This design was run with a modified .lib file in place of the original IHP SG13G2 PDK's. Gate delays, capacitances and power were changed (see the excerpt below), so these are not the results of the original IHP SG13G2. The PDK's .lef, .gds and wire RC files are unchanged.

`src/rtl/gpio_ctrl.sv`:
```
// gpio_ctrl: req/ack register controller for the GPIO pin block; GPIO_CTRL_BOTH_EDGE_EN enables both-edge pin interrupts.
module gpio_ctrl #(
  parameter int WIDTH       = 32,
  parameter int SYNC_STAGES = 2
) (
  input  logic             i_clk,
  input  logic             i_rst_n,
  input  logic             i_req,
  input  logic             i_we,
  input  logic [2:0]       i_addr,
  input  logic [WIDTH-1:0] i_wdata,
  output logic             o_ack,
  output logic [WIDTH-1:0] o_rdata,
  output logic [WIDTH-1:0] o_DDIR,
  output logic [WIDTH-1:0] o_DOUT,
  output logic             o_WER,
  output logic             o_WEO,
  input  logic [WIDTH-1:0] i_DIN,
  output logic             o_irq
);
  typedef enum logic [1:0] {IDLE, EXEC, ACK} state_t;
  state_t r_state, w_next;
  logic                                r_we, r_wer, r_weo, r_irq;
  logic [2:0]                          r_addr;
  logic [WIDTH-1:0]                    r_wdata, r_ddir, r_dout, r_en, r_stat, r_rdata, r_prev;
  logic [SYNC_STAGES-1:0][WIDTH-1:0]   r_sync;
  logic                                w_wr;
  logic [WIDTH-1:0]                    w_sync, w_edge, w_set, w_clr, w_rd_val;
  always_comb begin
    w_next   = IDLE;
    w_next   = r_state == IDLE ? (i_req ? EXEC : IDLE) : r_state == EXEC ? ACK : IDLE;
    w_wr     = (r_state == EXEC) && r_we;
    w_sync   = r_sync[SYNC_STAGES-1];
`ifdef GPIO_CTRL_BOTH_EDGE_EN
    w_edge   = w_sync ^ r_prev;
`else
    w_edge   = w_sync & ~r_prev;
`endif
    w_set    = w_edge & r_en & r_ddir;
    w_clr    = (w_wr && r_addr == 3'd7) ? r_wdata : '0;
    w_rd_val = r_addr == 3'd0 ? r_ddir :
               r_addr == 3'd5 ? w_sync :
               r_addr == 3'd6 ? r_en   :
               r_addr == 3'd7 ? r_stat : r_dout;
  end
  always_ff @(posedge i_clk or negedge i_rst_n) begin
    if (!i_rst_n) begin
      r_state <= IDLE;
      r_we    <= 1'b0;
      r_addr  <= '0;
      r_wdata <= '0;
      r_ddir  <= '0;
      r_dout  <= '0;
      r_en    <= '0;
      r_stat  <= '0;
      r_rdata <= '0;
      r_wer   <= 1'b0;
      r_weo   <= 1'b0;
      r_irq   <= 1'b0;
      r_sync  <= '0;
      r_prev  <= '0;
    end else begin
      r_state <= w_next;
      r_sync  <= {r_sync[SYNC_STAGES-2:0], i_DIN};
      r_prev  <= w_sync;
      r_stat  <= (r_stat & ~w_clr) | w_set;
      r_irq   <= |r_stat;
      r_wer   <= w_wr && r_addr == 3'd0;
      r_weo   <= w_wr && r_addr >= 3'd1 && r_addr <= 3'd4;
      r_rdata <= (r_state == EXEC && !r_we) ? w_rd_val : '0;
      if (r_state == IDLE && i_req) begin
        r_we    <= i_we;
        r_addr  <= i_addr;
        r_wdata <= i_wdata;
      end
      if (w_wr && r_addr == 3'd0) r_ddir <= r_wdata;
      if (w_wr && r_addr == 3'd6) r_en <= r_wdata;
      if (w_wr) r_dout <= r_addr == 3'd1 ? r_wdata :
                          r_addr == 3'd2 ? (r_dout | r_wdata) :
                          r_addr == 3'd3 ? (r_dout & ~r_wdata) :
                          r_addr == 3'd4 ? (r_dout ^ r_wdata) : r_dout;
    end
  end
  assign o_ack   = r_state == ACK;
  assign o_rdata = r_rdata;
  assign o_DDIR  = r_ddir;
  assign o_DOUT  = r_dout;
  assign o_WER   = r_wer;
  assign o_WEO   = r_weo;
  assign o_irq   = r_irq;
endmodule

```
`config.mk`:
```
export PLATFORM = ihp-sg13g2
export DESIGN_NAME = gpio_ctrl
export DESIGN_NICKNAME = d
export VERILOG_FILES = /design/src/rtl/gpio_ctrl.sv
export SDC_FILE = /design/constraint.sdc
export NUM_CORES = 1
export LEC_CHECK = 0
export ABC_AREA = 1
export BUFFER_PORTS_ARGS = -buffer_cell sg13g2_buf_4
export CORE_ASPECT_RATIO = 2
export CORE_UTILIZATION = 57
export DETAILED_ROUTE_END_ITERATION = 16
export LIB_FILES = /design/modified/sg13g2_stdcell_typ_1p20V_25C.lib
export PLACE_DENSITY = 0.82
export REMOVE_ABC_BUFFERS = 1
export SLEW_MARGIN = 20
export SYNTH_ARGS = -nofsm -noshare
export SYNTH_HDL_FRONTEND = slang
export SYNTH_SLANG_ARGS = --single-unit
```
`constraint.sdc`:
```
create_clock -name i_clk -period 0.8 [get_ports i_clk]
set_input_delay 0 -clock i_clk [delete_from_list [all_inputs] [get_ports i_clk]]
set_output_delay 0 -clock i_clk [all_outputs]
set_load 0.01 [all_outputs]
```
`ihp-sg13g2_excerpts/config.mk`:
```
# Some lines of ihp-sg13g2/config.mk
# A value set with ?= is a default, which the design's own settings replace.
export DONT_USE_CELLS += \
sg13g2_lgcp_1 \
sg13g2_sighold \
sg13g2_slgcp_1 \
sg13g2_dfrbp_2
export MIN_ROUTING_LAYER    ?= Metal2
export MAX_ROUTING_LAYER    ?= Metal5
```
`ihp-sg13g2_excerpts/tech.lef`:
```
# Some lines of ihp-sg13g2/lef/sg13g2_tech.lef
LAYER Metal1
  TYPE ROUTING ;
  DIRECTION HORIZONTAL ;
  PITCH 0.42 ;
  WIDTH 0.16 ;
END Metal1
LAYER Metal2
  TYPE ROUTING ;
  DIRECTION VERTICAL ;
  PITCH 0.48 ;
  WIDTH 0.20 ;
END Metal2
LAYER Metal3
  TYPE ROUTING ;
  DIRECTION HORIZONTAL ;
  PITCH 0.42 ;
  WIDTH 0.20 ;
END Metal3
LAYER Metal4
  TYPE ROUTING ;
  DIRECTION VERTICAL ;
  PITCH 0.48 ;
  WIDTH 0.20 ;
END Metal4
LAYER Metal5
  TYPE ROUTING ;
  DIRECTION HORIZONTAL ;
  PITCH 0.42 ;
  WIDTH 0.20 ;
END Metal5
# Some lines of ihp-sg13g2/lef/sg13g2_stdcell.lef
SITE CoreSite
  CLASS CORE ;
  SIZE 0.48 BY 3.78 ;
END CoreSite
```
`ihp-sg13g2_excerpts/setRC.tcl`:
```
# Some lines of ihp-sg13g2/setRC.tcl
# Resistance in kohm and capacitance in pF, per um of wire. Final timing uses extracted values instead.
set_layer_rc -layer Metal2 -resistance 2.53519E-03 -capacitance 1.69121E-04
set_layer_rc -layer Metal3 -resistance 1.54329E-03 -capacitance 1.82832E-04
set_layer_rc -layer Metal4 -resistance 6.31424E-04 -capacitance 1.66454E-04
set_layer_rc -layer Metal5 -resistance 6.84051E-04 -capacitance 8.57431E-05
set_wire_rc -signal -resistance 2.07259E-03 -capacitance 1.73072E-04
set_wire_rc -clock -resistance 2.48603E-03 -capacitance 1.44812E-04
```
`ihp-sg13g2_excerpts/modified/cells.lib`:
```
/* modified .lib: these are not the original PDK's values */
/* Excerpt of the modified library that the flow read. Cells: for some kinds of gate, the type with
   the most instances after synthesis (run 1). Some cells of the worst setup path after layout (run
   1) are included. Delay tables are given for some arcs of that path, cut to the rows and columns
   near its slews and loads. Further tables are examples, with their first few index points only.
   Everything else is left out. */
/* /design/modified/sg13g2_stdcell_typ_1p20V_25C.lib (modified) */
library (sg13g2_stdcell_typ_1p20V_25C) {
  delay_model : table_lookup;
  capacitive_load_unit (1,pf);
  leakage_power_unit : "1pW";
  time_unit : "1ns";
  voltage_unit : "1V";
  input_threshold_pct_fall : 50;
  input_threshold_pct_rise : 50;
  nom_voltage : 1.2;
  output_threshold_pct_fall : 50;
  output_threshold_pct_rise : 50;
  slew_lower_threshold_pct_fall : 20;
  slew_lower_threshold_pct_rise : 20;
  slew_upper_threshold_pct_fall : 80;
  slew_upper_threshold_pct_rise : 80;
  power_lut_template (POWER_7x7ds1) {
    variable_1 : input_transition_time;
    variable_2 : total_output_net_capacitance;
  }
  lu_table_template (TIMING_DELAY_7x7ds1) {
    variable_1 : input_net_transition;
    variable_2 : total_output_net_capacitance;
  }
  power_lut_template (passive_POWER_7x1ds1) {
    variable_1 : input_transition_time;
  }
  cell (sg13g2_buf_2) {
    area : 9.072;
    cell_leakage_power : 210.592;
    pin (X) {
      direction : "output";
      function : "A";
      timing () {
        related_pin : "A";
        timing_sense : positive_unate;
        timing_type : combinational;
        cell_fall (TIMING_DELAY_7x7ds1) {
          index_1 ("0.0186, 0.0966, 0.174");
          index_2 ("0.001, 0.0468");
          values ( \
            "0.0354077, 0.0710894", \
            "0.0564506, 0.0928864", \
            "0.0702856, 0.107826" \
          );
        }
      }
    }
    pin (A) {
      direction : "input";
      capacitance : 0.00269784;
      rise_capacitance : 0.00274289;
      fall_capacitance : 0.00265279;
    }
  }
  cell (sg13g2_dfrbpq_1) {
    area : 48.9888;
    cell_leakage_power : 413.518;
    pin (Q) {
      direction : "output";
      function : "IQ";
    }
    pin (CLK) {
      direction : "input";
      capacitance : 0.00246502;
      rise_capacitance : 0.00264272;
      fall_capacitance : 0.00225769;
      internal_power () {
        rise_power (passive_POWER_7x1ds1) {
          index_1 ("0.0186, 0.0966, 0.174");
          values ( \
            "0.0133666, 0.0128992, 0.0129311" \
          );
        }
      }
    }
    pin (D) {
      direction : "input";
      capacitance : 0.00126346;
      rise_capacitance : 0.00125448;
      fall_capacitance : 0.00127245;
    }
    pin (RESET_B) {
      direction : "input";
      capacitance : 0.00452713;
      rise_capacitance : 0.00453597;
      fall_capacitance : 0.00451976;
    }
    ff (IQ,IQN) {
      clear : "RESET_B'";
      clocked_on : "CLK";
      next_state : "D";
    }
  }
  cell (sg13g2_dfrbpq_2) {
    area : 50.8032;
    pin (Q) {
      direction : "output";
      function : "IQ";
      timing () {
        related_pin : "CLK";
        timing_sense : non_unate;
        timing_type : rising_edge;
        cell_fall (TIMING_DELAY_7x7ds1) {
          index_1 ("0.0186, 0.0966, 0.174");
          index_2 ("0.001, 0.0468, 0.078");
          values ( \
            "0.158456, 0.217711, 0.251017", \
            "0.194154, 0.25334, 0.286682", \
            "0.218204, 0.277385, 0.310731" \
          );
        }
      }
    }
    pin (CLK) {
      direction : "input";
      capacitance : 0.00247336;
      rise_capacitance : 0.00265137;
      fall_capacitance : 0.00226568;
    }
    pin (D) {
      direction : "input";
      capacitance : 0.00126672;
      rise_capacitance : 0.00125786;
      fall_capacitance : 0.00127558;
    }
    pin (RESET_B) {
      direction : "input";
      capacitance : 0.00456634;
      rise_capacitance : 0.00457556;
      fall_capacitance : 0.00455866;
    }
    ff (IQ,IQN) {
      clear : "RESET_B'";
      clocked_on : "CLK";
      next_state : "D";
    }
  }
  cell (sg13g2_inv_1) {
    area : 5.4432;
    cell_leakage_power : 61.1131;
    pin (Y) {
      direction : "output";
      function : "!(A)";
    }
    pin (A) {
      direction : "input";
      capacitance : 0.00266673;
      rise_capacitance : 0.00271486;
      fall_capacitance : 0.00261861;
    }
  }
  cell (sg13g2_inv_4) {
    area : 10.8864;
    pin (Y) {
      direction : "output";
      function : "!(A)";
      timing () {
        related_pin : "A";
        timing_sense : negative_unate;
        timing_type : combinational;
        cell_rise (TIMING_DELAY_7x7ds1) {
          index_1 ("0.0186, 0.0966, 0.174");
          index_2 ("0.001, 0.0936");
          values ( \
            "0.0088563, 0.0447371", \
            "0.016465, 0.0672167", \
            "0.0201246, 0.0849802" \
          );
        }
      }
    }
    pin (A) {
      direction : "input";
      capacitance : 0.0104356;
      rise_capacitance : 0.0106227;
      fall_capacitance : 0.0102484;
    }
  }
  cell (sg13g2_mux2_1) {
    area : 18.144;
    cell_leakage_power : 199.535;
    pin (X) {
      direction : "output";
      function : "(!S*A0)+(S*A1)";
      timing () {
        related_pin : "A0";
        timing_sense : positive_unate;
        timing_type : combinational;
        cell_rise (TIMING_DELAY_7x7ds1) {
          index_1 ("0.0186, 0.0966, 0.174");
          index_2 ("0.001, 0.0234, 0.039");
          values ( \
            "0.06221, 0.117818, 0.152772", \
            "0.0901744, 0.146045, 0.181074", \
            "0.109204, 0.165778, 0.20092" \
          );
        }
      }
    }
    pin (A0) {
      direction : "input";
      capacitance : 0.00269713;
      rise_capacitance : 0.00273832;
      fall_capacitance : 0.00265594;
    }
    pin (A1) {
      direction : "input";
      capacitance : 0.00279807;
      rise_capacitance : 0.00283909;
      fall_capacitance : 0.00275705;
    }
    pin (S) {
      direction : "input";
      capacitance : 0.0048988;
      rise_capacitance : 0.00494369;
      fall_capacitance : 0.00485391;
    }
  }
  cell (sg13g2_nand2_1) {
    area : 7.2576;
    cell_leakage_power : 127.556;
    pin (Y) {
      direction : "output";
      function : "!(A*B)";
      internal_power () {
        related_pin : "B";
        rise_power (POWER_7x7ds1) {
          index_1 ("0.0186, 0.0966");
          index_2 ("0.001, 0.0234, 0.039");
          values ( \
            "0.00145779, 0.00156805, 0.00154961", \
            "0.00134379, 0.00146632, 0.0014702" \
          );
        }
      }
    }
    pin (A) {
      direction : "input";
      capacitance : 0.00372285;
      rise_capacitance : 0.00377666;
      fall_capacitance : 0.00366904;
    }
    pin (B) {
      direction : "input";
      capacitance : 0.00384177;
      rise_capacitance : 0.00399388;
      fall_capacitance : 0.00368966;
    }
  }
  cell (sg13g2_nand3_1) {
    area : 9.072;
    pin (Y) {
      direction : "output";
      function : "!(A*B*C)";
      timing () {
        related_pin : "C";
        timing_sense : negative_unate;
        timing_type : combinational;
        cell_fall (TIMING_DELAY_7x7ds1) {
          index_1 ("0.0186, 0.0966");
          index_2 ("0.001, 0.0234, 0.039");
          values ( \
            "0.0308616, 0.103957, 0.154139", \
            "0.0447622, 0.120832, 0.171283" \
          );
        }
      }
    }
    pin (A) {
      direction : "input";
      capacitance : 0.0037149;
      rise_capacitance : 0.0037613;
      fall_capacitance : 0.0036685;
    }
    pin (B) {
      direction : "input";
      capacitance : 0.00388224;
      rise_capacitance : 0.00401823;
      fall_capacitance : 0.00374625;
    }
    pin (C) {
      direction : "input";
      capacitance : 0.00384313;
      rise_capacitance : 0.00399932;
      fall_capacitance : 0.00368694;
    }
  }
  cell (sg13g2_o21ai_1) {
    area : 9.072;
    cell_leakage_power : 98.7792;
    pin (Y) {
      direction : "output";
      function : "!((A1+A2)*B1)";
      timing () {
        related_pin : "A2";
        timing_sense : negative_unate;
        timing_type : combinational;
        cell_rise (TIMING_DELAY_7x7ds1) {
          index_1 ("0.0186, 0.0966");
          index_2 ("0.001, 0.0234");
          values ( \
            "0.0514657, 0.1904", \
            "0.0773497, 0.221753" \
          );
        }
      }
      internal_power () {
        related_pin : "B1";
        rise_power (POWER_7x7ds1) {
          index_1 ("0.0186, 0.0966");
          index_2 ("0.001, 0.0234, 0.039");
          values ( \
            "0.00131187, 0.00170969, 0.00170378", \
            "0.00119306, 0.00152686, 0.00155704" \
          );
        }
      }
    }
    pin (A1) {
      direction : "input";
      capacitance : 0.00401214;
      rise_capacitance : 0.00412237;
      fall_capacitance : 0.00390191;
    }
    pin (A2) {
      direction : "input";
      capacitance : 0.00397531;
      rise_capacitance : 0.00419777;
      fall_capacitance : 0.00375286;
    }
    pin (B1) {
      direction : "input";
      capacitance : 0.00381946;
      rise_capacitance : 0.00392655;
      fall_capacitance : 0.00371237;
    }
  }
}
```
Results with the modified .lib:
* Use of the excerpt's cells after synthesis (run 1)
** Cells by type
- nand2_1 :: number 474, area of all instances 3440.1 um^2
- dfrbpq_1 :: number 297, area of all instances 14549.7 um^2
- inv_1 :: number 187, area of all instances 1017.9 um^2
- o21ai_1 :: number 157, area of all instances 1424.3 um^2
- nand3_1 :: number 134, area of all instances 1215.6 um^2
- buf_2 :: number 29, area of all instances 263.1 um^2
- inv_4 :: number 4, area of all instances 43.5 um^2
- mux2_1 :: number 1, area of all instances 18.1 um^2
- other types (8) :: number 128, area of all instances 1427.9 um^2
- all cells :: number 1411, area of all instances 23400.3 um^2

* Cell delays on the worst setup path of the routed design (run 1)
Loads are pin plus wire capacitance. Wire resistance can move a delay away from a plain table lookup.
** Start of the path
- Path type :: register -> register
- Clock arrival at the launching flip-flop :: 0.1420 ns
** Arc by arc
- dfrbpq_2 :: arc CLK -> Q, edge in and out rise -> fall, wire delay to the input 0.0000 ns, input transition 0.0132 ns, fanout 4, load capacitance 0.0250 pF, arc delay 0.1868 ns
- inv_2 :: arc A -> Y, edge in and out fall -> rise, wire delay to the input 0.0002 ns, input transition 0.0481 ns, fanout 6, load capacitance 0.0324 pF, arc delay 0.0401 ns
- nand3_1 :: arc C -> Y, edge in and out rise -> fall, wire delay to the input 0.0005 ns, input transition 0.0405 ns, fanout 2, load capacitance 0.0078 pF, arc delay 0.0572 ns
- buf_2 :: arc A -> X, edge in and out fall -> fall, wire delay to the input 0.0000 ns, input transition 0.0466 ns, fanout 4, load capacitance 0.0239 pF, arc delay 0.0608 ns
- inv_4 :: arc A -> Y, edge in and out fall -> rise, wire delay to the input 0.0002 ns, input transition 0.0283 ns, fanout 2, load capacitance 0.0125 pF, arc delay 0.0145 ns
- nand2_2 :: arc B -> Y, edge in and out rise -> fall, wire delay to the input 0.0001 ns, input transition 0.0114 ns, fanout 1, load capacitance 0.0094 pF, arc delay 0.0266 ns
- buf_8 :: arc A -> X, edge in and out fall -> fall, wire delay to the input 0.0001 ns, input transition 0.0239 ns, fanout 6, load capacitance 0.0500 pF, arc delay 0.0476 ns
- buf_4 :: arc A -> X, edge in and out fall -> fall, wire delay to the input 0.0001 ns, input transition 0.0192 ns, fanout 4, load capacitance 0.0486 pF, arc delay 0.0543 ns
- buf_2 :: arc A -> X, edge in and out fall -> fall, wire delay to the input 0.0023 ns, input transition 0.0299 ns, fanout 4, load capacitance 0.0221 pF, arc delay 0.0548 ns
- o21ai_1 :: arc A2 -> Y, edge in and out fall -> rise, wire delay to the input 0.0002 ns, input transition 0.0266 ns, fanout 1, load capacitance 0.0080 pF, arc delay 0.0975 ns
** At the end point
- Arrival :: 0.7862 ns
- Required time :: 0.8093 ns
- Setup slack :: 0.0231 ns

Results with the modified .lib:
==> flow_summary_export.csv, run 1 <==
group,metric,value,unit
die,die_area,57320,sq um
timing,drv_slew,0,
clock_tree,clock_latency,150,ps
critical_path,cp-startpoint,"r_addr[2]$_DFFE_PN0P_",
timing,finalHoldViolations,0,
timing,slew_headroom,94.05,%
logic_synthesis,seq_area_frac_synth,62.18,%
placed_design,pre_cts_slack,-59.52,ps
global_routing,grtUsageTotal,12.01,%
die,die_h,321.5,um
power,pwr_density_cell,1841,nW/um^2
critical_path,cp_top_family,"buffers and inverters",
logic_synthesis,netlist_instances,1411,
finish,seq_area,14560,sq um
logic_synthesis,syn-mean-instance-area,16.58,sq um
logic_synthesis,yosysTopAreaCellShare,62.18,%
clock_tree,path_clk_slew,10,ps
die,row_count,75,
timing,finalClockSkew,5.384,ps
critical_path,crit_top_cell,"buf_2",
logic_synthesis,synth.most_common_cell,"nand2_1",
global_routing,grt_max_degree,9,
timing,holdWs,52.39,ps
critical_path,r2r-start,"r_addr[2]$_DFFE_PN0P_",
clock_tree,cts_buffers,47,
placed_design,gp_congestion,0.5125,
routing,num_vias,11260,
clock_tree,ctsHtreeMaxLevel,3,
placed_design,hpwlAfterDp,38160,um
routing,drt-total-wl,51570,um
power,power,55.83,mW
timing,timing.fmax,1287,MHz
flow_run,cap_violations,0,
logic_synthesis,ys_ff_latch,297,
finish,nNetsFinal,1889,
critical_path,max_stage_delay,190,ps
critical_path,worstPathCellList,"inv_2, nand3_1, buf_2, inv_4, nand2_2, buf_8, buf_4, buf_2, o21ai_1",
power,leakagePower,1015,nW
logic_synthesis,synth_commonest_cells,"474 x nand2_1, 297 x dfrbpq_1, 187 x inv_1",
critical_path,arrival,790,ps
critical_path,reg2reg_depth,9,
logic_synthesis,ys_warn_count,1,
global_routing,overflow,0,
finish,antennaDiodeCount,0,
finish,fillers,1651,
timing,tightest_slew,149.2,ps
routing,drc,0,
critical_path,end_kind,"flop",
routing,ant_nets,0,
finish,multi_input_area,6947,sq um
critical_path,start_kind,"flop",
timing,layout_setup_ws,23.07,ps
hold_path,hold_class,"in -> reg",
global_routing,antenna_found_initial,0,
hold_path,holdPathStages,3,
timing,fin_crit,776.9,ps
logic_synthesis,synth_area,23400,sq um
clock_tree,clockBufferDepth,3,
routing,dr.pass1.iters,4,
routing,first_iter_violations,860,
die,start_util,57.90,%
logic_synthesis,synth_top_area_cell,"dfrbpq_1",
timing,drv_fanout,0,
logic_synthesis,ys_top_cells_by_area,"dfrbpq_1 62%, nand2_1 15%, o21ai_1 6.1%",
routing,post_drt_wl_per_cell,28.33,um
global_routing,grt_pass1_vias,10690,
hold_path,min_from,"i_req",
die,fp.dieW,178.3,um
critical_path,worst-path-buf-inv,6,
critical_path,critical_path_depth,9,
placed_design,portBuffers,170,
clock_tree,cts_root_buf,"buf_16",
die,n_tap_cell,0,
timing,fin_crit_sh,97.12,%
global_routing,grt_pass1_wl,78650,um
critical_path,cpMaxStageDelayCell,"dfrbpq_2",
finish,drive_gt1_share,17.53,%
die,io_pins,171,
power,peakVddDrop,53.71,mV
clock_tree,cts_sinks,297,
die,core_region_area,40420,sq um
logic_synthesis,ys.flop_type,"dfrbpq_1",
run_status,status,"complete, no violations",
logic_synthesis,synth_cell_type_count,16,
clock_tree,cts_tree,"built",
finish,syn_to_final_growth,29.60,%
critical_path,critPathRequiredTime,810,ps
routing,viasPerCell,6.184,
critical_path,worstSetupPathType,"reg -> reg",
timing,setup_viol,0,
critical_path,crit_fanout,6,
[worst min-delay path: stages]
cell and delay, ps:
buf_4 30, nand3_1 30, mux2_1 100
[area by class of cell]
class / instances / area share, %
Sequential cell: 297 / 48.00
Multi-Input combinational cell: 850 / 22.91
Timing Repair Buffer: 428 / 18.01
Clock buffer: 50 / 7.479
Inverter: 194 / 3.584
Clock inverter: 1 / 0.01795
[state kept, by name, summed over array words and instances (netlist names)]
register,cells
o_DDIR,32
o_DOUT,32
o_rdata,32
r_en,32
r_prev,32
r_stat,32
r_sync,32
r_wdata,32
w_sync,32
r_addr,3
r_state,2
o_WEO,1
o_WER,1
o_irq,1
r_we,1
[cell usage in the layout, fill, tap and decap left out, drive strengths merged]
master and n:
inv 195, nand2b 37, mux2 1, nand2 478, nand3b 1, buf 410
o21ai 157, dlygate4sd3 68, nand4 42, dfrbpq 297, nand3 134
[layer usage]
layer | vias up | part of all wire, % | routed length (um) | global-route usage [%]
Metal1 | 5518 | - | - | -
Metal3 | 514 | 39 | 19870 | 15.93
Metal4 | 2 | 7.2 | 3721 | 0.5532
Metal5 | - | 0.0019 | 1 | 0
Metal2 | 5221 | 54 | 27970 | 33.30
[report_power, final]
group          total [mW]  internal (mW)  switching [mW]
logic                9.98           4.08            5.90
clock network        13.0           8.75            4.23
registers            32.9           30.4            2.46
[cell families after synthesis]
logic type | share of synthesized area (%)
AO/OA/AOI/OAI | 6.087
buffers and inverters | 8.134
flip-flops | 62.18
multiplexers | 0.07754
AND/OR/NAND/NOR | 23.52
[stage by stage]
stage	instance area (sq um)	utilization, %	TNS, ps	instances
6_report	30330	75.03	0	1820
5_1_grt	30330	75.03	-13.27	1820
4_1_cts	30260	74.87	0	1817
3_5_place_dp	26870	66.48	-216.8	1698
3_3_place_gp	26860	66.46	0	1697
2_1_floorplan	22580	-	-139250	1341
[path summary, 6_finish.rpt]
kind                                                end  slack [ps]
worst max-delay path              o_DDIR[2]$_DFFE_PN0P_          20
worst min-delay path                   r_we$_DFFE_PN0P_          50
worst max register to register    o_DDIR[2]$_DFFE_PN0P_          20
worst min register to register      w_sync[1]$_DFF_PN0_         180
max in group asynchronous          r_sync[23]$_DFF_PN0_         450
min in group asynchronous       r_wdata[16]$_DFFE_PN0P_         100
[repair_timing]
action	4_1_cts	5_1_grt
hold endpoints to repair	68	0
gates resized for setup	4	10
setup endpoints to repair	5	109
hold buffers	68	0
setup buffers	0	3
pin swaps	0	4
cloned	0	0
Power figures use the tool's default switching activity.
==> run 2, diff against run 1 <==
--- a/config.mk
+++ b/config.mk
@@ -13,6 +13,7 @@
 export LIB_FILES = /design/modified/sg13g2_stdcell_typ_1p20V_25C.lib
 export PLACE_DENSITY = 0.82
 export REMOVE_ABC_BUFFERS = 1
+export SETUP_SLACK_MARGIN = 0.4
 export SLEW_MARGIN = 20
 export SYNTH_ARGS = -nofsm -noshare
 export SYNTH_HDL_FRONTEND = slang
Results with the modified .lib:
==> flow_summary_export.csv, run 2 (synthesized netlist as in run 1, its figures left out) <==
group,metric,value,unit
run_status,status,"finished with violations",
run_status,violations,"setup timing",
die,row_count,75,
finish,seq_area,14690,sq um
routing,dr.pass1.iters,5,
global_routing,grt_pass1_wl,93830,um
clock_tree,clock_latency,150,ps
clock_tree,cts_tree,"built",
die,fp.dieW,178.3,um
finish,final_cell_mix,"372 x nand2_1, 222 x dfrbpq_1, 183 x buf_1",
routing,drt-total-wl,84840,um
finish,design_area,36340,sq um
flow_run,cap_violations,0,
clock_tree,cts_sinks,297,
timing,finalClockSkew,8.204,ps
critical_path,end_kind,"flop",
clock_tree,cts_buffers,47,
routing,wl_metal4,16730,um
routing,metal2_length,38980,um
die,start_util,57.90,%
routing,metal3WireLength,28740,um
critical_path,worstSetupPathType,"reg -> reg",
timing,fin_crit_sh,109.5,%
critical_path,r2r_slack,-80,ps
routing,ant_nets,0,
power,power,65.00,mW
die,core_region_area,40420,sq um
finish,syn_to_final_growth,55.29,%
timing,tightest_slew,190.8,ps
power,leakagePower,861.3,nW
timing,timing.fmax,1141,MHz
global_routing,grt_max_degree,9,
timing,tns,-1914,ps
placed_design,place_inst,1698,
finish,stdcell_count,2035,
timing,setup_viol,83,
critical_path,critPathRequiredTime,830,ps
routing,first_iter_violations,1965,
finish,drive_gt1_share,31.74,%
finish,layout_commonest_cell,"nand2_1",
routing,viasPerCell,7.314,
placed_design,portBuffers,170,
clock_tree,clockBufferDepth,3,
die,n_tap_cell,0,
clock_tree,ctsHtreeMaxLevel,3,
finish,multi_input_area,7317,sq um
global_routing,grtUsageTotal,14.55,%
global_routing,grt_pass1_vias,12090,
timing,finalHoldViolations,0,
placed_design,place_area,26870,sq um
critical_path,start_kind,"flop",
routing,post_drt_wl_per_cell,41.69,um
timing,layout_setup_ws,-76.08,ps
placed_design,gp_congestion,0.5125,
clock_tree,path_clk_slew,20,ps
placed_design,pre_cts_slack,-59.52,ps
routing,drc,0,
critical_path,arrival,910,ps
timing,fin_crit,876.1,ps
placed_design,hpwlAfterDp,38160,um
die,die_h,321.5,um
die,io_pins,171,
timing,rsz0062_at_grt,"yes",
finish,antennaDiodeCount,0,
timing,slew_headroom,92.39,%
die,die_area,57320,sq um
power,pwr_density_cell,1789,nW/um^2
global_routing,antenna_found_initial,0,
hold_path,hold_class,"in -> async",
finish,final_util,89.91,%
power,peakVddDrop,21.55,mV
critical_path,crit_fanout,7,
timing,drv_slew,0,
routing,num_vias,14880,
finish,fillers,802,
finish,nNetsFinal,2104,
clock_tree,cts_root_buf,"buf_16",
timing,holdWs,107.4,ps
global_routing,overflow,0,
timing,drv_fanout,0,
run 2: cell types whose count changed in the layout (fill, tap and decap cells not counted), sizes merged:
| cell | change |
|---|---|
| buf | +215 |
run 2: worst paths after layout:
| check | startpoint | to | depth (start not counted) |
|---|---|---|---|
| max | r_addr[1]$_DFFE_PN0P_ | r_stat[7]$_DFF_PN0_ | 11 |
| min | i_rst_n | o_DOUT[16]$_DFFE_PN0P_ | 2 |
| max reg2reg | r_addr[1]$_DFFE_PN0P_ | r_stat[7]$_DFF_PN0_ | 11 |
| min reg2reg | r_sync[10]$_DFF_PN0_ | w_sync[10]$_DFF_PN0_ | 0 |
| max in group asynchronous | i_rst_n | r_en[15]$_DFFE_PN0P_ | 4 |
| min in group i_clk | i_req | r_we$_DFFE_PN0P_ | 4 |
run 2: routing by layer:
metal   vias to the layer above  part of all wire [%]  track usage (%)
Metal1                     5943                     -                -
Metal2                     7097                    46            39.80
Metal3                     1752                    34            17.97
Metal4                       92                    20            2.850
Metal5                        -                  0.46                0
run 2: area by class of cell:
cell class	count	share of cell area (%)
clock buffer	50	6.241
timing repair buffer	643	30.10
inverter	194	3.091
sequential	297	40.41
clock inverter	1	0.01498
multi-input combinational	850	20.14
run 2: power by group:
part / internal [mW] / switching, mW
Sequential: 30.8 / 3.06
Combinational: 8.22 / 9.36
Clock: 8.77 / 4.79
Total: 47.8 / 17.2
run 2: critical path: stages (launching register included):
cell and delay (ps):
dfrbpq_2 200, buf_2 60, nand2_2 40, inv_4 30, nand2_2 30, inv_2 20
nand2_2 30, buf_8 50, buf_2 50, buf_8 40, o21ai_1 140, nand2_1 60
run 2: what timing repair did:
action / 4_1_cts / 5_1_grt
setup buffers: 73 / 145
hold buffers: 68 / 0
gates resized for setup: 240 / 369
pin swaps: 60 / 106
endpoints found under the setup margin: 268 / 288
endpoints found under the hold margin: 68 / 0
